==> config.mk <==
export PLATFORM = asap7
export DESIGN_NAME = tmds_serializer_diff
export DESIGN_NICKNAME = d
export VERILOG_FILES = /design/src/rtl/tmds_serializer_diff.sv
export SDC_FILE = /design/constraint.sdc
export NUM_CORES = 1
export LEC_CHECK = 0
export BUFFER_PORTS_ARGS = -buffer_cell BUFx2_ASAP7_75t_R
export CAP_MARGIN = 20
export CORE_MARGIN = 1.2
export CORE_UTILIZATION = 55
export CORNER = WC
export CTS_CLUSTER_DIAMETER = 40
export DETAILED_ROUTE_END_ITERATION = 12
export PLACE_DENSITY = 0.78
export SLEW_MARGIN = 30
export SYNTH_ARGS = -nofsm -noshare
export SYNTH_HDL_FRONTEND = slang
export SYNTH_SLANG_ARGS = --single-unit
==> constraint.sdc <==
# times in ps, capacitances in fF
create_clock -name clk_shift -period 700 [get_ports clk_shift]
set_clock_uncertainty 20 [all_clocks]
set_input_delay 140 -clock clk_shift [delete_from_list [all_inputs] [get_ports clk_shift]]
set_output_delay 140 -clock clk_shift [all_outputs]
set_load 0.5 [all_outputs]
==> src/rtl/tmds_serializer_diff.sv <==
// Purpose : TMDS output stage. Buffers 10-bit word groups, serialises each lane LSB-first,
//           generates the TMDS clock lane and drives p/n pin pairs (DDR or SDR).
// Latency : a group popped at the load cycle has bit0 in the pin register one cycle later;
//           in DDR builds it reaches the pin one output-register stage after that.
// Backpr. : in_ready is the registered "FIFO not full"; words are taken on in_valid && in_ready.
//
// Ports
//   clk_shift  bit/shift clock (5x pixel clock for DDR, 10x for SDR)
//   reset      asynchronous, active-high
//   enable     1: drain FIFO at each load; 0: send IDLE_WORD and hold the FIFO
//   in_valid   word group offered
//   in_ready   FIFO can accept a group
//   in_data    lane k at [k*WORD_W +: WORD_W]
//   word_start one-cycle pulse after every shifter load
//   underflow  sticky: a load found the FIFO empty while enabled
//   out_p/out_n pin pairs, index DATA_LANES is the clock lane

// Purpose : generic word FIFO, power-of-two depth.
// Latency : a written word is readable the cycle after the write.
// Backpr. : wr_rdy is registered from the next-cycle occupancy; low when full and in reset.
module tmds_word_fifo #(
  parameter int WIDTH = 30,
  parameter int DEPTH = 4
) (
  input  logic             clk,
  input  logic             rst,
  input  logic             wr_vld,
  output logic             wr_rdy,
  input  logic [WIDTH-1:0] wr_dat,
  input  logic             rd_en,
  output logic [WIDTH-1:0] rd_dat,
  output logic             empty
);
  localparam int AW  = $clog2(DEPTH);
  localparam int CNW = AW + 1;

  logic [WIDTH-1:0] mem [DEPTH];
  logic [AW-1:0]    wr_ptr;
  logic [AW-1:0]    rd_ptr;
  logic [CNW-1:0]   count;
  logic [CNW-1:0]   count_next;
  logic             push;
  logic             pop;

  assign push       = wr_vld && wr_rdy;
  assign pop        = rd_en && !empty;
  assign empty      = (count == '0);
  // A write while full is impossible because wr_rdy is low then, so the
  // occupancy can never overflow; push+pop together leaves it unchanged.
  assign count_next = count + CNW'(push) - CNW'(pop);
  assign rd_dat     = mem[rd_ptr];

  always_ff @(posedge clk or posedge rst) begin
    if (rst) begin
      wr_ptr <= '0;
      rd_ptr <= '0;
      count  <= '0;
      wr_rdy <= 1'b0;
    end else begin
      if (push) wr_ptr <= wr_ptr + AW'(1);
      if (pop)  rd_ptr <= rd_ptr + AW'(1);
      count  <= count_next;
      wr_rdy <= (count_next != CNW'(DEPTH));
    end
  end

  // Storage needs no reset: the pointers define which entries are meaningful.
  always_ff @(posedge clk) begin
    if (push) mem[wr_ptr] <= wr_dat;
  end
endmodule

// Purpose : behavioural equivalent of the ECP5 ODDRX1F (d0 in the high phase, d1 in the low phase).
// Latency : one clk rising edge from d0/d1 to q.
// Backpr. : none; free-running output stage, async reset forces q to RST_VAL.
module tmds_oddr #(
  parameter logic RST_VAL = 1'b0
) (
  input  logic clk,
  input  logic rst,
  input  logic d0,
  input  logic d1,
  output logic q
);
  logic r0;
  logic r1;

  always_ff @(posedge clk or posedge rst) begin
    if (rst) begin
      r0 <= RST_VAL;
      r1 <= RST_VAL;
    end else begin
      r0 <= d0;
      r1 <= d1;
    end
  end

  // First half of the bit period carries d0, second half d1.
  assign q = clk ? r0 : r1;
endmodule

// Purpose : TMDS serialiser top, see file header.
// Latency : load cycle -> pin register next cycle (+1 ODDR stage when DDR=1).
// Backpr. : in_ready low when the word FIFO is full.
module tmds_serializer_diff #(
  parameter int                  DATA_LANES  = 3,
  parameter int                  WORD_W      = 10,
  parameter int                  DDR         = 1,
  parameter int                  FIFO_DEPTH  = 4,
  parameter logic [WORD_W-1:0]   IDLE_WORD   = 10'b1101010100,
  parameter logic [WORD_W-1:0]   CLK_WORD    = 10'b0000011111,
  parameter logic [DATA_LANES:0] INVERT_MASK = '0
) (
  input  logic                         clk_shift,
  input  logic                         reset,
  input  logic                         enable,
  input  logic                         in_valid,
  output logic                         in_ready,
  input  logic [DATA_LANES*WORD_W-1:0] in_data,
  output logic                         word_start,
  output logic                         underflow,
  output logic [DATA_LANES:0]          out_p,
  output logic [DATA_LANES:0]          out_n
);
  // WORD_W must be even for DDR builds and FIFO_DEPTH a power of two >= 2.
  localparam int STEP   = (DDR != 0) ? 2 : 1;
  localparam int PERIOD = WORD_W / STEP;
  localparam int CW     = (PERIOD > 1) ? $clog2(PERIOD) : 1;
  localparam int GW     = DATA_LANES * WORD_W;

  logic [CW-1:0]                   cnt;
  logic                            load;
  logic                            fifo_empty;
  logic [GW-1:0]                   fifo_dat;
  logic                            pop;
  logic [DATA_LANES:0][WORD_W-1:0] sh_q;
  logic [DATA_LANES:0][WORD_W-1:0] sh_d;
  logic [DATA_LANES:0][STEP-1:0]   bits_d;
  logic [DATA_LANES:0][STEP-1:0]   pin_p_q;
  logic [DATA_LANES:0][STEP-1:0]   pin_n_q;

  // The last cycle of every word period is the load cycle; the enable value
  // sampled here decides what the next word is, so mid-word enable changes
  // only take effect at the following word boundary.
  assign load = (cnt == CW'(PERIOD - 1));
  assign pop  = load && enable && !fifo_empty;

  tmds_word_fifo #(
    .WIDTH (GW),
    .DEPTH (FIFO_DEPTH)
  ) u_fifo (
    .clk    (clk_shift),
    .rst    (reset),
    .wr_vld (in_valid),
    .wr_rdy (in_ready),
    .wr_dat (in_data),
    .rd_en  (pop),
    .rd_dat (fifo_dat),
    .empty  (fifo_empty)
  );

  // Word period counter.
  always_ff @(posedge clk_shift or posedge reset) begin
    if (reset) begin
      cnt <= '0;
    end else if (load) begin
      cnt <= '0;
    end else begin
      cnt <= cnt + CW'(1);
    end
  end

  // Next shifter contents. The pin register samples the low bits of the
  // next value, so a freshly loaded word has bit0 in the pin register in
  // the cycle right after the load, and all lanes switch word together
  // with the clock lane's rising pattern.
  always_comb begin
    sh_d   = sh_q;
    bits_d = '0;
    for (int k = 0; k < DATA_LANES; k++) begin
      if (load) begin
        sh_d[k] = pop ? fifo_dat[k*WORD_W +: WORD_W] : IDLE_WORD;
      end else begin
        sh_d[k] = sh_q[k] >> STEP;
      end
    end
    sh_d[DATA_LANES] = load ? CLK_WORD : (sh_q[DATA_LANES] >> STEP);
    for (int k = 0; k <= DATA_LANES; k++) begin
      bits_d[k] = sh_d[k][STEP-1:0];
    end
  end

  always_ff @(posedge clk_shift or posedge reset) begin
    if (reset) begin
      for (int k = 0; k < DATA_LANES; k++) begin
        sh_q[k] <= IDLE_WORD;
      end
      sh_q[DATA_LANES] <= CLK_WORD;
    end else begin
      sh_q <= sh_d;
    end
  end

  // Status: word_start marks the cycle whose pin register holds bit0.
  always_ff @(posedge clk_shift or posedge reset) begin
    if (reset) begin
      word_start <= 1'b0;
      underflow  <= 1'b0;
    end else begin
      word_start <= load;
      if (load && enable && fifo_empty) underflow <= 1'b1;
    end
  end

  // Pin register stage; the per-lane polarity swap is folded in here so the
  // serial data path stays polarity-agnostic.
  always_ff @(posedge clk_shift or posedge reset) begin
    if (reset) begin
      for (int k = 0; k <= DATA_LANES; k++) begin
        pin_p_q[k] <= {STEP{INVERT_MASK[k]}};
        pin_n_q[k] <= {STEP{~INVERT_MASK[k]}};
      end
    end else begin
      for (int k = 0; k <= DATA_LANES; k++) begin
        pin_p_q[k] <= bits_d[k] ^ {STEP{INVERT_MASK[k]}};
        pin_n_q[k] <= ~bits_d[k] ^ {STEP{INVERT_MASK[k]}};
      end
    end
  end

  for (genvar k = 0; k <= DATA_LANES; k++) begin : g_pin
    if (DDR != 0) begin : g_ddr
      tmds_oddr #(
        .RST_VAL (INVERT_MASK[k])
      ) u_oddr_p (
        .clk (clk_shift),
        .rst (reset),
        .d0  (pin_p_q[k][0]),
        .d1  (pin_p_q[k][STEP-1]),
        .q   (out_p[k])
      );
      tmds_oddr #(
        .RST_VAL (~INVERT_MASK[k])
      ) u_oddr_n (
        .clk (clk_shift),
        .rst (reset),
        .d0  (pin_n_q[k][0]),
        .d1  (pin_n_q[k][STEP-1]),
        .q   (out_n[k])
      );
    end else begin : g_sdr
      assign out_p[k] = pin_p_q[k][0];
      assign out_n[k] = pin_n_q[k][0];
    end
  end
endmodule

* Word-level counts from Yosys, hierarchy flattened
Memory sizes are Yosys's and may differ from the RTL's. Cells that the tools add are included.
Word-level totals: memories 1, memory bits (writable) 120, bits in registers 80, input bits 34
Memories:
- u_fifo.mem | depth 4, width 30, rd ports 1, clocked after Yosys merged registers in 0, write ports 1, line 37 | logic [WIDTH-1:0] mem [DEPTH];
Cells by class: eq/ne operators 2, bitwise gates (word level) 4, reduce and logical (&&, ||, !) cells 7, $add $sub $neg 5, multiplexer cells 18
Operators by type and width (count):
- $mux W10 | 6
- $mux W1 | 10
- $not A2 Y2 | 4
- $logic_and A1 B1 Y1 | 5
- $mux W5 | 1
- $add A2 B1 Y2 const B | 2
- $add A3 B1 Y3 | 1
- $add A3 B1 Y3 const B | 1
- $eq A3 B3 Y1 const B | 1
- $logic_not A3 Y1 | 1
- $mux W3 | 1
- $ne A3 B3 Y1 const B | 1
- $sub A3 B1 Y3 | 1
- $logic_not A1 Y1 | 1

* Depth between registers and ports, before layout
Gate-level depths: netlist (run 1).
word-level depth 6, gate-level depth with buffers 9, gate-level depth less buffers 9

* Cells and area by module
A second synthesis (run 1) with hierarchy kept.
Second synthesis, totals: cells, all modules 899, area, all modules 123.449 um2
Modules (own cells, without submodules):
- tmds_word_fifo | times used 1, area an instance 85.074 um2, seq. area each 38.025 um2, cells an instance 662
- tmds_serializer_diff | times used 1, area an instance 29.743 um2, seq. area each 17.817 um2, cells an instance 181
- tmds_oddr | times used 8, area an instance 1.079 um2, seq. area each 0.758 um2, cells an instance 7

==> results of run 1 <==
## worst reg2reg max path, delay by kind of cell, from the launching register on
kind | cells | stage delay (ps)
and+or+nand+nor | 3 | 142
DFF | 1 | 122
buffers and inverters | 1 | 27
adders and majority gates | 1 | 30
xor gates and xnor gates | 2 | 108
AOI/OAI and AO/OA | 2 | 65
## cell usage in the layout (no fill, tap or decap), types with 2 or more instances in the layout
cell	netlist	routed
AO32x1	9	9
BUFx6f	10	3
INVx1	117	116
AND2x2	4	4
BUFx4f	7	2
BUFx5	0	4
OR4x1	2	2
AO21x1	116	116
NAND2x2	0	6
AND3x1	5	5
AND4x1	3	3
XNOR2x2	6	6
NAND2x1	95	89
OA211x2	45	45
BUFx24	0	2
NOR2x1	104	104
OA21x2	60	60
BUFx2	37	80
BUFx10	0	21
INVx2	2	2
OAI22x1	6	6
DFFASRHQNx1	71	71
OA22x2	6	6
BUFx4	0	4
INVx3	1	7
DFFHQNx1	120	120
OR3x1	10	10
TIEHIx1	1	71
## layout make-up
type / instances / share of cell area, %
Clock inverter: 7 / 0.415
Sequential cell: 191 / 46.3
Timing Repair Buffer: 77 / 4.50
Tap cell: 108 / 2.36
Clock buffer: 41 / 5.22
Multi-Input combinational cell: 480 / 34.9
Inverter: 120 / 4.00
Tie cell: 71 / 2.32
## what timing repair did
| action | CTS | global route |
|---|---|---|
| hold buffers | 22 | 8 |
| gates resized for setup | 5 | 7 |
| hold endpoints to repair | 65 | 18 |
| endpoints found under the setup margin | 8 | 5 |
## per-stage QoR
step	area, um2	hold slack (ps)	utilization (%)	std cells	worst slack (ps)
2_1_floorplan	123	47.2	-	933	17.3
3_3_place_gp	124	47.2	58.0	1025	124
3_5_place_dp	124	48.0	58.0	1025	124
4_1_cts	133	0.128	62.0	1088	-4.46
5_1_grt	134	2.81	62.4	1095	2.33
6_report	134	3.55	62.4	1095	7.95
## per-layer routing
metal  up-vias  share of wire, %  track usage (%)
M1        2911                 -                -
M2        3868                42             18.0
M3         268                49             15.2
M4          47               7.1             2.62
M5           0               2.4             2.70
M6           0                 0                0
M7           -                 0                0
## logic make-up after synthesis
kind of cell / after synthesis / synth area share [%]
XOR/XNOR: 7 / 0.936
AO/OA/AOI/OAI: 245 / 20.7
adder cells (fa/ha/maj): 1 / 0.170
flip-flops: 191 / 51.6
buffers and inverters: 191 / 9.81
AND/OR/NAND/NOR: 227 / 16.7
other: 1 / 0.0365
## power groups by stage
stage               Sequential [W]  Combinational (W)  Clock (W)
floorplan                 0.000494           0.000434  0.0000371
detailed placement        0.000501           0.000444  0.0000277
CTS                       0.000495           0.000448   0.000281
global route              0.000502           0.000474   0.000296
finish                    0.000495           0.000447   0.000283
global placement          0.000501           0.000439  0.0000277
## registers in the layout, indices dropped and copies added, names as in the netlist, 4 cells and up
name                     count
g_pin.g_ddr.u_oddr_n.r0      4
g_pin.g_ddr.u_oddr_n.r1      4
g_pin.g_ddr.u_oddr_p.r0      4
g_pin.g_ddr.u_oddr_p.r1      4
pin_n_q                      8
pin_p_q                      5
sh_q                        29
u_fifo.mem                 120
## path summary, 6_finish.rpt
| kind | end | slack [ps] | cells after the start |
|---|---|---|---|
| max reg2reg | u_fifo.wr_rdy | 153 | 9 |
| min in group clk_shift | u_fifo.mem[2][2] | 27 | 3 |
| max in group asynchronous | sh_q[16] | 485 | 3 |
| min | g_pin[3].g_ddr.u_oddr_p.r1 | 4 | 2 |
| min reg2reg | g_pin[1].g_ddr.u_oddr_p.r1 | 40 | 1 |
| max | out_p[3] | 8 | 6 |
## Yosys cell counts
cell,number
AND2x2,4
AND3x1,5
AND4x1,3
AND4x2,1
AO21x1,116
AO221x1,1
AO32x1,9
AOI22x1,1
BUFx2,37
BUFx3,17
BUFx4f,7
BUFx6f,10
DFFASRHQNx1,71
DFFHQNx1,120
FAx1,1
INVx1,117
INVx2,2
INVx3,1
NAND2x1,95
NAND3x1,1
NOR2x1,104
OA211x2,45
OA21x2,60
OA22x2,6
OA31x2,1
OAI22x1,6
OR2x2,1
OR3x1,10
OR4x1,2
OR5x1,1
TIEHIx1,1
XNOR2x2,6
XOR2x2,1
==> results.toml, run 1 <==
[power]
clkPwrFrac_pct = 23.1
p_int_w = 0.000841
p_leak_nw = 1310
power_density_nw_per_um2 = 9170
power_w = 0.00123
seq_power_share_pct = 40.4
ir_drop_v = 0.00292
switching_share_pct = 31.2
p_sw_w = 0.000383
pwr-share-comb_pct = 36.5

[route]
wl_m2_um = 760
m3_length_um = 891
final_antenna_net_count = 0
wl_um = 1830
dr_wl_m4_um = 130
drc_errors = 0
vias = 7094
first_pass_iters = 4
routedWlPerCell_um = 1.67
vias_per_cell = 6.48
drtIter0Drc = 212

[yosys]
ys_ff_latch = 191
ys_types = 33
synth.yosys.warnings = 1
synth_top_area_share_pct = 29.2
syn_inst = 863
synth_area_per_cell_um2 = 0.139
yosysSeqAreaShare_pct = 51.6
synthTopCellsByArea = "DFFHQNx1, DFFASRHQNx1, AO21x1"
yosysTopAreaCell = "DFFHQNx1"
synth_area_um2 = 120

[die]
core_area_um2 = 214
die_x_um = 17.2
die_height_um = 17.2
rows = 54
start_util_pct = 56.0
die-area_um2 = 295
ios = 45

[clocking]
cts_tree = "built"
clk_latency_ps = 157
path_clk_slew_ps = 25
cts_setup_buffers = 0

[global_route]
grt_pass1_wl_um = 3060
grt_max_degree = 61
grt_use_total_pct = 7.85
grt_pass1_vias = 6698
gr-total-overflow = 0

[setup_path]
crit_type = "clock port to output pin"
cpLargestDelayFamily = "buffers and inverters"
crit_path_max_incr_delay_ps = 40
crit_slowest_cell = "BUFx4"
end_kind = "output pin"
startpoint_type = "clock port"
cp_max_fo = 5
critical_path_buf_inv_count = 4
required_ps = 540
crit_arrival_ps = 532
crit_start = "clk_shift"
crit_chain = "BUFx4 -> BUFx4f -> BUFx10 -> NAND2x1 -> OA21x2 -> BUFx2"
r2r-start = "u_fifo.count[0]"

[placement]
hpwl_um = 1110
globalplace.congestion = 0.528
port_buffers = 44

[finish]
drive_gt1_share_pct = 26.3
diodes = 0
synthToLayoutAreaGrowth_pct = 11.4
multiInputGateArea_um2 = 46.6
fillers = 1115
seq_area_um2 = 61.9
nets = 1008

[timing]
fin_tns_setup_ps = 0
rsz0062_at_grt = "false"
slew_headroom_pct = 33.5
hold_viol_final = 0
slew_viol_final = 0
tightest_slew_ps = 213
setup_viol = 0

[min_path]
min_path_type = "input pin to async pin"

[flow_run]
cap_violations = 0

[status]
outcome = "complete, no violations"
Power figures use the tool's default switching activity.
==> run 2: changes to the inputs <==
Settings changed: CORE_UTILIZATION 55 to 60, PLACE_DENSITY 0.78 to 0.8.
Clock period 700 ps to 840 ps, I/O delays scaled along.
==> results.toml, run 2 (synthesized netlist as in run 1, its figures left out) <==
[status]
outcome = "complete, no violations"

[timing]
hold_viol_final = 0
slew_headroom_pct = 35.4
tightest_slew_ps = 207
rsz0062_at_grt = "false"
fin_tns_setup_ps = 0
slew_viol_final = 0
setup_viol = 0

[clocking]
cts_tree = "built"
clk_latency_ps = 158
cts-resized-gates = 0
path_clk_slew_ps = 26

[global_route]
grt_use_total_pct = 8.49
grt_pass1_wl_um = 3080
grt_max_degree = 61
grt_pass1_vias = 6816
gr-total-overflow = 0

[route]
final_antenna_net_count = 0
drtIter0Drc = 207
wl_m2_um = 706
vias = 7152
vias_per_cell = 6.72
routedWlPerCell_um = 1.75
first_pass_iters = 3
drc_errors = 0
m3_length_um = 928
dr_wl_m4_um = 171
wl_um = 1860

[placement]
port_buffers = 44
globalplace.congestion = 0.514
hpwl_um = 1140
dp.cells = 1020

[setup_path]
crit_arrival_ps = 614
crit_start = "clk_shift"
required_ps = 652
cp_max_fo = 4
crit_type = "clock port to output pin"
r2r-start = "u_fifo.count[0]"
end_kind = "output pin"
startpoint_type = "clock port"

[finish]
layout.cells.non_filler = 1064
synthToLayoutAreaGrowth_pct = 9.58
final_cell_mix = "DFFHQNx1, INVx1, AO21x1"
nets = 983
max_flop_register = "u_fifo.mem"
drive_gt1_share_pct = 23.8
largest_registers = "u_fifo.mem: 120 flops, sh_q: 29 flops, pin_n_q: 8 flops"
largest_reg_flops = 120
layout_commonest_cell = "DFFHQNx1"
diodes = 0

[power]
p_leak_nw = 1290
ir_drop_v = 0.00234
power_density_nw_per_um2 = 7670
power_w = 0.00101

[die]
core_area_um2 = 194
die_height_um = 16.5
die-area_um2 = 274
die_x_um = 16.5
ios = 45
rows = 51
start_util_pct = 61.8

[min_path]
min_path_type = "input pin to flip-flop"
min-delay-start = "in_data[29]"

[flow_run]
cap_violations = 0
-- run 2: changes by cell type in the layout (fill, tap and decap cells not counted), sizes merged --
cell / delta
BUF: -25
-- run 2: worst paths after layout --
kind | end | cells after the start | slack, ps
min in group asynchronous | pin_p_q[6] | 3 | 33
worst min-delay path | u_fifo.mem[2][29] | 2 | 27
worst min register to register | g_pin[1].g_ddr.u_oddr_p.r0 | 1 | 42
worst max register to register | u_fifo.wr_rdy | 9 | 232
worst max-delay path | out_n[0] | 6 | 38
max in group asynchronous | sh_q[16] | 5 | 598
-- run 2: report_power, final --
group	total, W	internal (W)	switching, W
combinational	0.000381	0.000211	0.000170
sequential	0.000410	0.000351	0.0000590
clock	0.000217	0.000128	0.0000883
total	0.00101	0.000689	0.000318
-- run 2: layout make-up --
| cell class | count | area [um2] |
|---|---|---|
| clock buffers | 42 | 6.40 |
| clock inverters | 7 | 0.598 |
| fillers | 1001 | 62.7 |
| inverters | 120 | 5.35 |
| multi-input cells | 480 | 46.2 |
| flip-flops and latches | 191 | 61.9 |
| well taps | 102 | 2.97 |
| tie cells | 71 | 3.11 |
| repair buffers | 51 | 4.87 |
-- run 2: per-stage QoR --
step           utilization [%]  setup slack, ps  hold WS [ps]  cell area, um2
2_1_floorplan                -             62.6          47.2             123
3_3_place_gp              63.8              166          47.2             124
3_5_place_dp              64.1              166          47.6             124
4_1_cts                   67.4             34.0          23.0             131
5_1_grt                   67.7             30.1          19.5             131
6_report                  67.7             37.7          27.4             131
-- run 2: repair_timing --
action | 4_1_cts | 5_1_grt
hold endpoints to repair | 0 | 1
hold buffers | 0 | 1
setup buffers | 0 | 0
-- run 2: worst max-delay path, cell delays in order --
cell,delay (ps)
BUFx4,36
BUFx4,42
BUFx8,40
NAND2x1,16
OA21x2,34
BUFx2,25
-- run 2: routing by layer --
metal	up-vias	GRT usage (%)	part of all wire (%)
M1	2861	-	-
M2	3873	18.6	38
M3	356	16.9	50
M4	62	2.96	9.2
M5	0	3.23	3.1
M6	0	0	0
M7	-	0	0
==> run 3: changes to the inputs <==
Settings changed: CORE_ASPECT_RATIO from default to 0.6.
==> results.toml, run 3 (synthesized netlist as in run 1, its figures left out) <==
[setup_path]
path_common_cell = "BUFx4"
critical_path_buf_inv_count = 4
startpoint_type = "clock port"
cp_max_fo = 4
crit_type = "clock port to output pin"
cpLargestDelayFamily = "buffers and inverters"
end_kind = "output pin"
crit_slowest_cell = "BUFx4"
required_ps = 652
crit_arrival_ps = 620
crit_path_max_incr_delay_ps = 43
crit_start = "clk_shift"
crit_chain = "BUFx4 -> BUFx4 -> BUFx8 -> NAND2x1 -> OA21x2 -> BUFx2"
r2r-start = "u_fifo.count[0]"

[power]
pwr-share-comb_pct = 37.0
p_leak_nw = 1320
seq_power_share_pct = 40.5
p_sw_w = 0.000325
power_w = 0.00102
power_density_nw_per_um2 = 7730
ir_drop_v = 0.00263
switching_share_pct = 31.9
p_int_w = 0.000694
clkPwrFrac_pct = 22.5

[global_route]
grt_pass1_wl_um = 3170
grt_max_degree = 50
grt_pass1_vias = 6629
grt_use_total_pct = 9.03
gr-total-overflow = 0

[die]
die-area_um2 = 276
rows = 40
ios = 45
die_x_um = 20.7
start_util_pct = 61.0
die_height_um = 13.4
core_area_um2 = 197

[route]
drtIter0Drc = 195
wl_um = 1960
wl_m2_um = 785
m3_length_um = 875
drc_errors = 0
first_pass_iters = 4
routedWlPerCell_um = 1.86
vias = 7174
vias_per_cell = 6.82
final_antenna_net_count = 0
dr_wl_m4_um = 246

[finish]
largest_reg_flops = 120
fillers = 1007
final_cell_mix = "DFFHQNx1, INVx1, AO21x1"
layout_commonest_cell = "DFFHQNx1"
max_flop_register = "u_fifo.mem"
drive_gt1_share_pct = 24.6
diodes = 0
nets = 992
fin_util_pct = 67.1
largest_registers = "u_fifo.mem: 120 flops, sh_q: 29 flops, pin_n_q: 8 flops"
synthToLayoutAreaGrowth_pct = 9.99

[status]
outcome = "complete, no violations"

[placement]
port_buffers = 44
hpwl_um = 1230
globalplace.congestion = 0.554

[timing]
setup_viol = 0
slew_viol_final = 0
slew_headroom_pct = 39.1
fin_tns_setup_ps = 0
tightest_slew_ps = 195
hold_viol_final = 0
hold_slack_ps = 24.2
rsz0062_at_grt = "false"

[min_path]
min_path_type = "input pin to async pin"

[flow_run]
cap_violations = 0

[clocking]
clk_latency_ps = 160
cts_tree = "built"
hold_buffers = 1
cts_setup_buffers = 0
cts-resized-gates = 0
path_clk_slew_ps = 26
## run 3: final timing paths
check,to,slack (ps),cells past startpoint
worst max-delay path,out_n[0],32,6
worst min-delay path,sh_q[23],24,3
worst max register to register,u_fifo.wr_rdy,235,9
worst min register to register,g_pin[2].g_ddr.u_oddr_n.r1,41,1
max in group asynchronous,sh_q[14],621,4
min in group clk_shift,u_fifo.mem[0][5],26,2
## run 3: worst min-delay path: stages
cell and delay, ps:
BUFx2 23, BUFx2 29, INVx3 26
## run 3: power groups by stage
stage               logic (W)  clock network, W  registers [W]
detailed placement   0.000374         0.0000231       0.000419
floorplan            0.000362         0.0000309       0.000412
finish               0.000378          0.000230       0.000413
global route         0.000400          0.000242       0.000418
global placement     0.000369         0.0000231       0.000418
CTS                  0.000376          0.000231       0.000413
## run 3: final cells by class
class / instances / area (um2) / share of cell area (%)
tie cells: 71 / 3.11 / 2.35
flip-flops and latches: 191 / 61.9 / 46.9
clock inverters: 9 / 1.04 / 0.785
clock buffers: 41 / 6.58 / 4.98
well taps: 80 / 2.33 / 1.77
multi-input cells: 480 / 46.2 / 35.0
repair buffers: 60 / 5.41 / 4.10
inverters: 120 / 5.34 / 4.05
## run 3: routing by layer
layer | share of wire [%] | GRT usage [%]
M3 | 45 | 15.9
M2 | 40 | 21.3
M6 | 0 | 0
M5 | 2.5 | 3.20
M7 | 0 | 0
M4 | 13 | 4.46
## run 3: metrics by stage
stage | std cells | setup slack, ps | area, um2
final | 1052 | 31.5 | 132
after global routing | 1052 | 24.2 | 132
after CTS | 1046 | 28.7 | 131
after detailed placement | 1003 | 165 | 124
after global placement | 999 | 166 | 123
after floorplan | 933 | 62.6 | 123
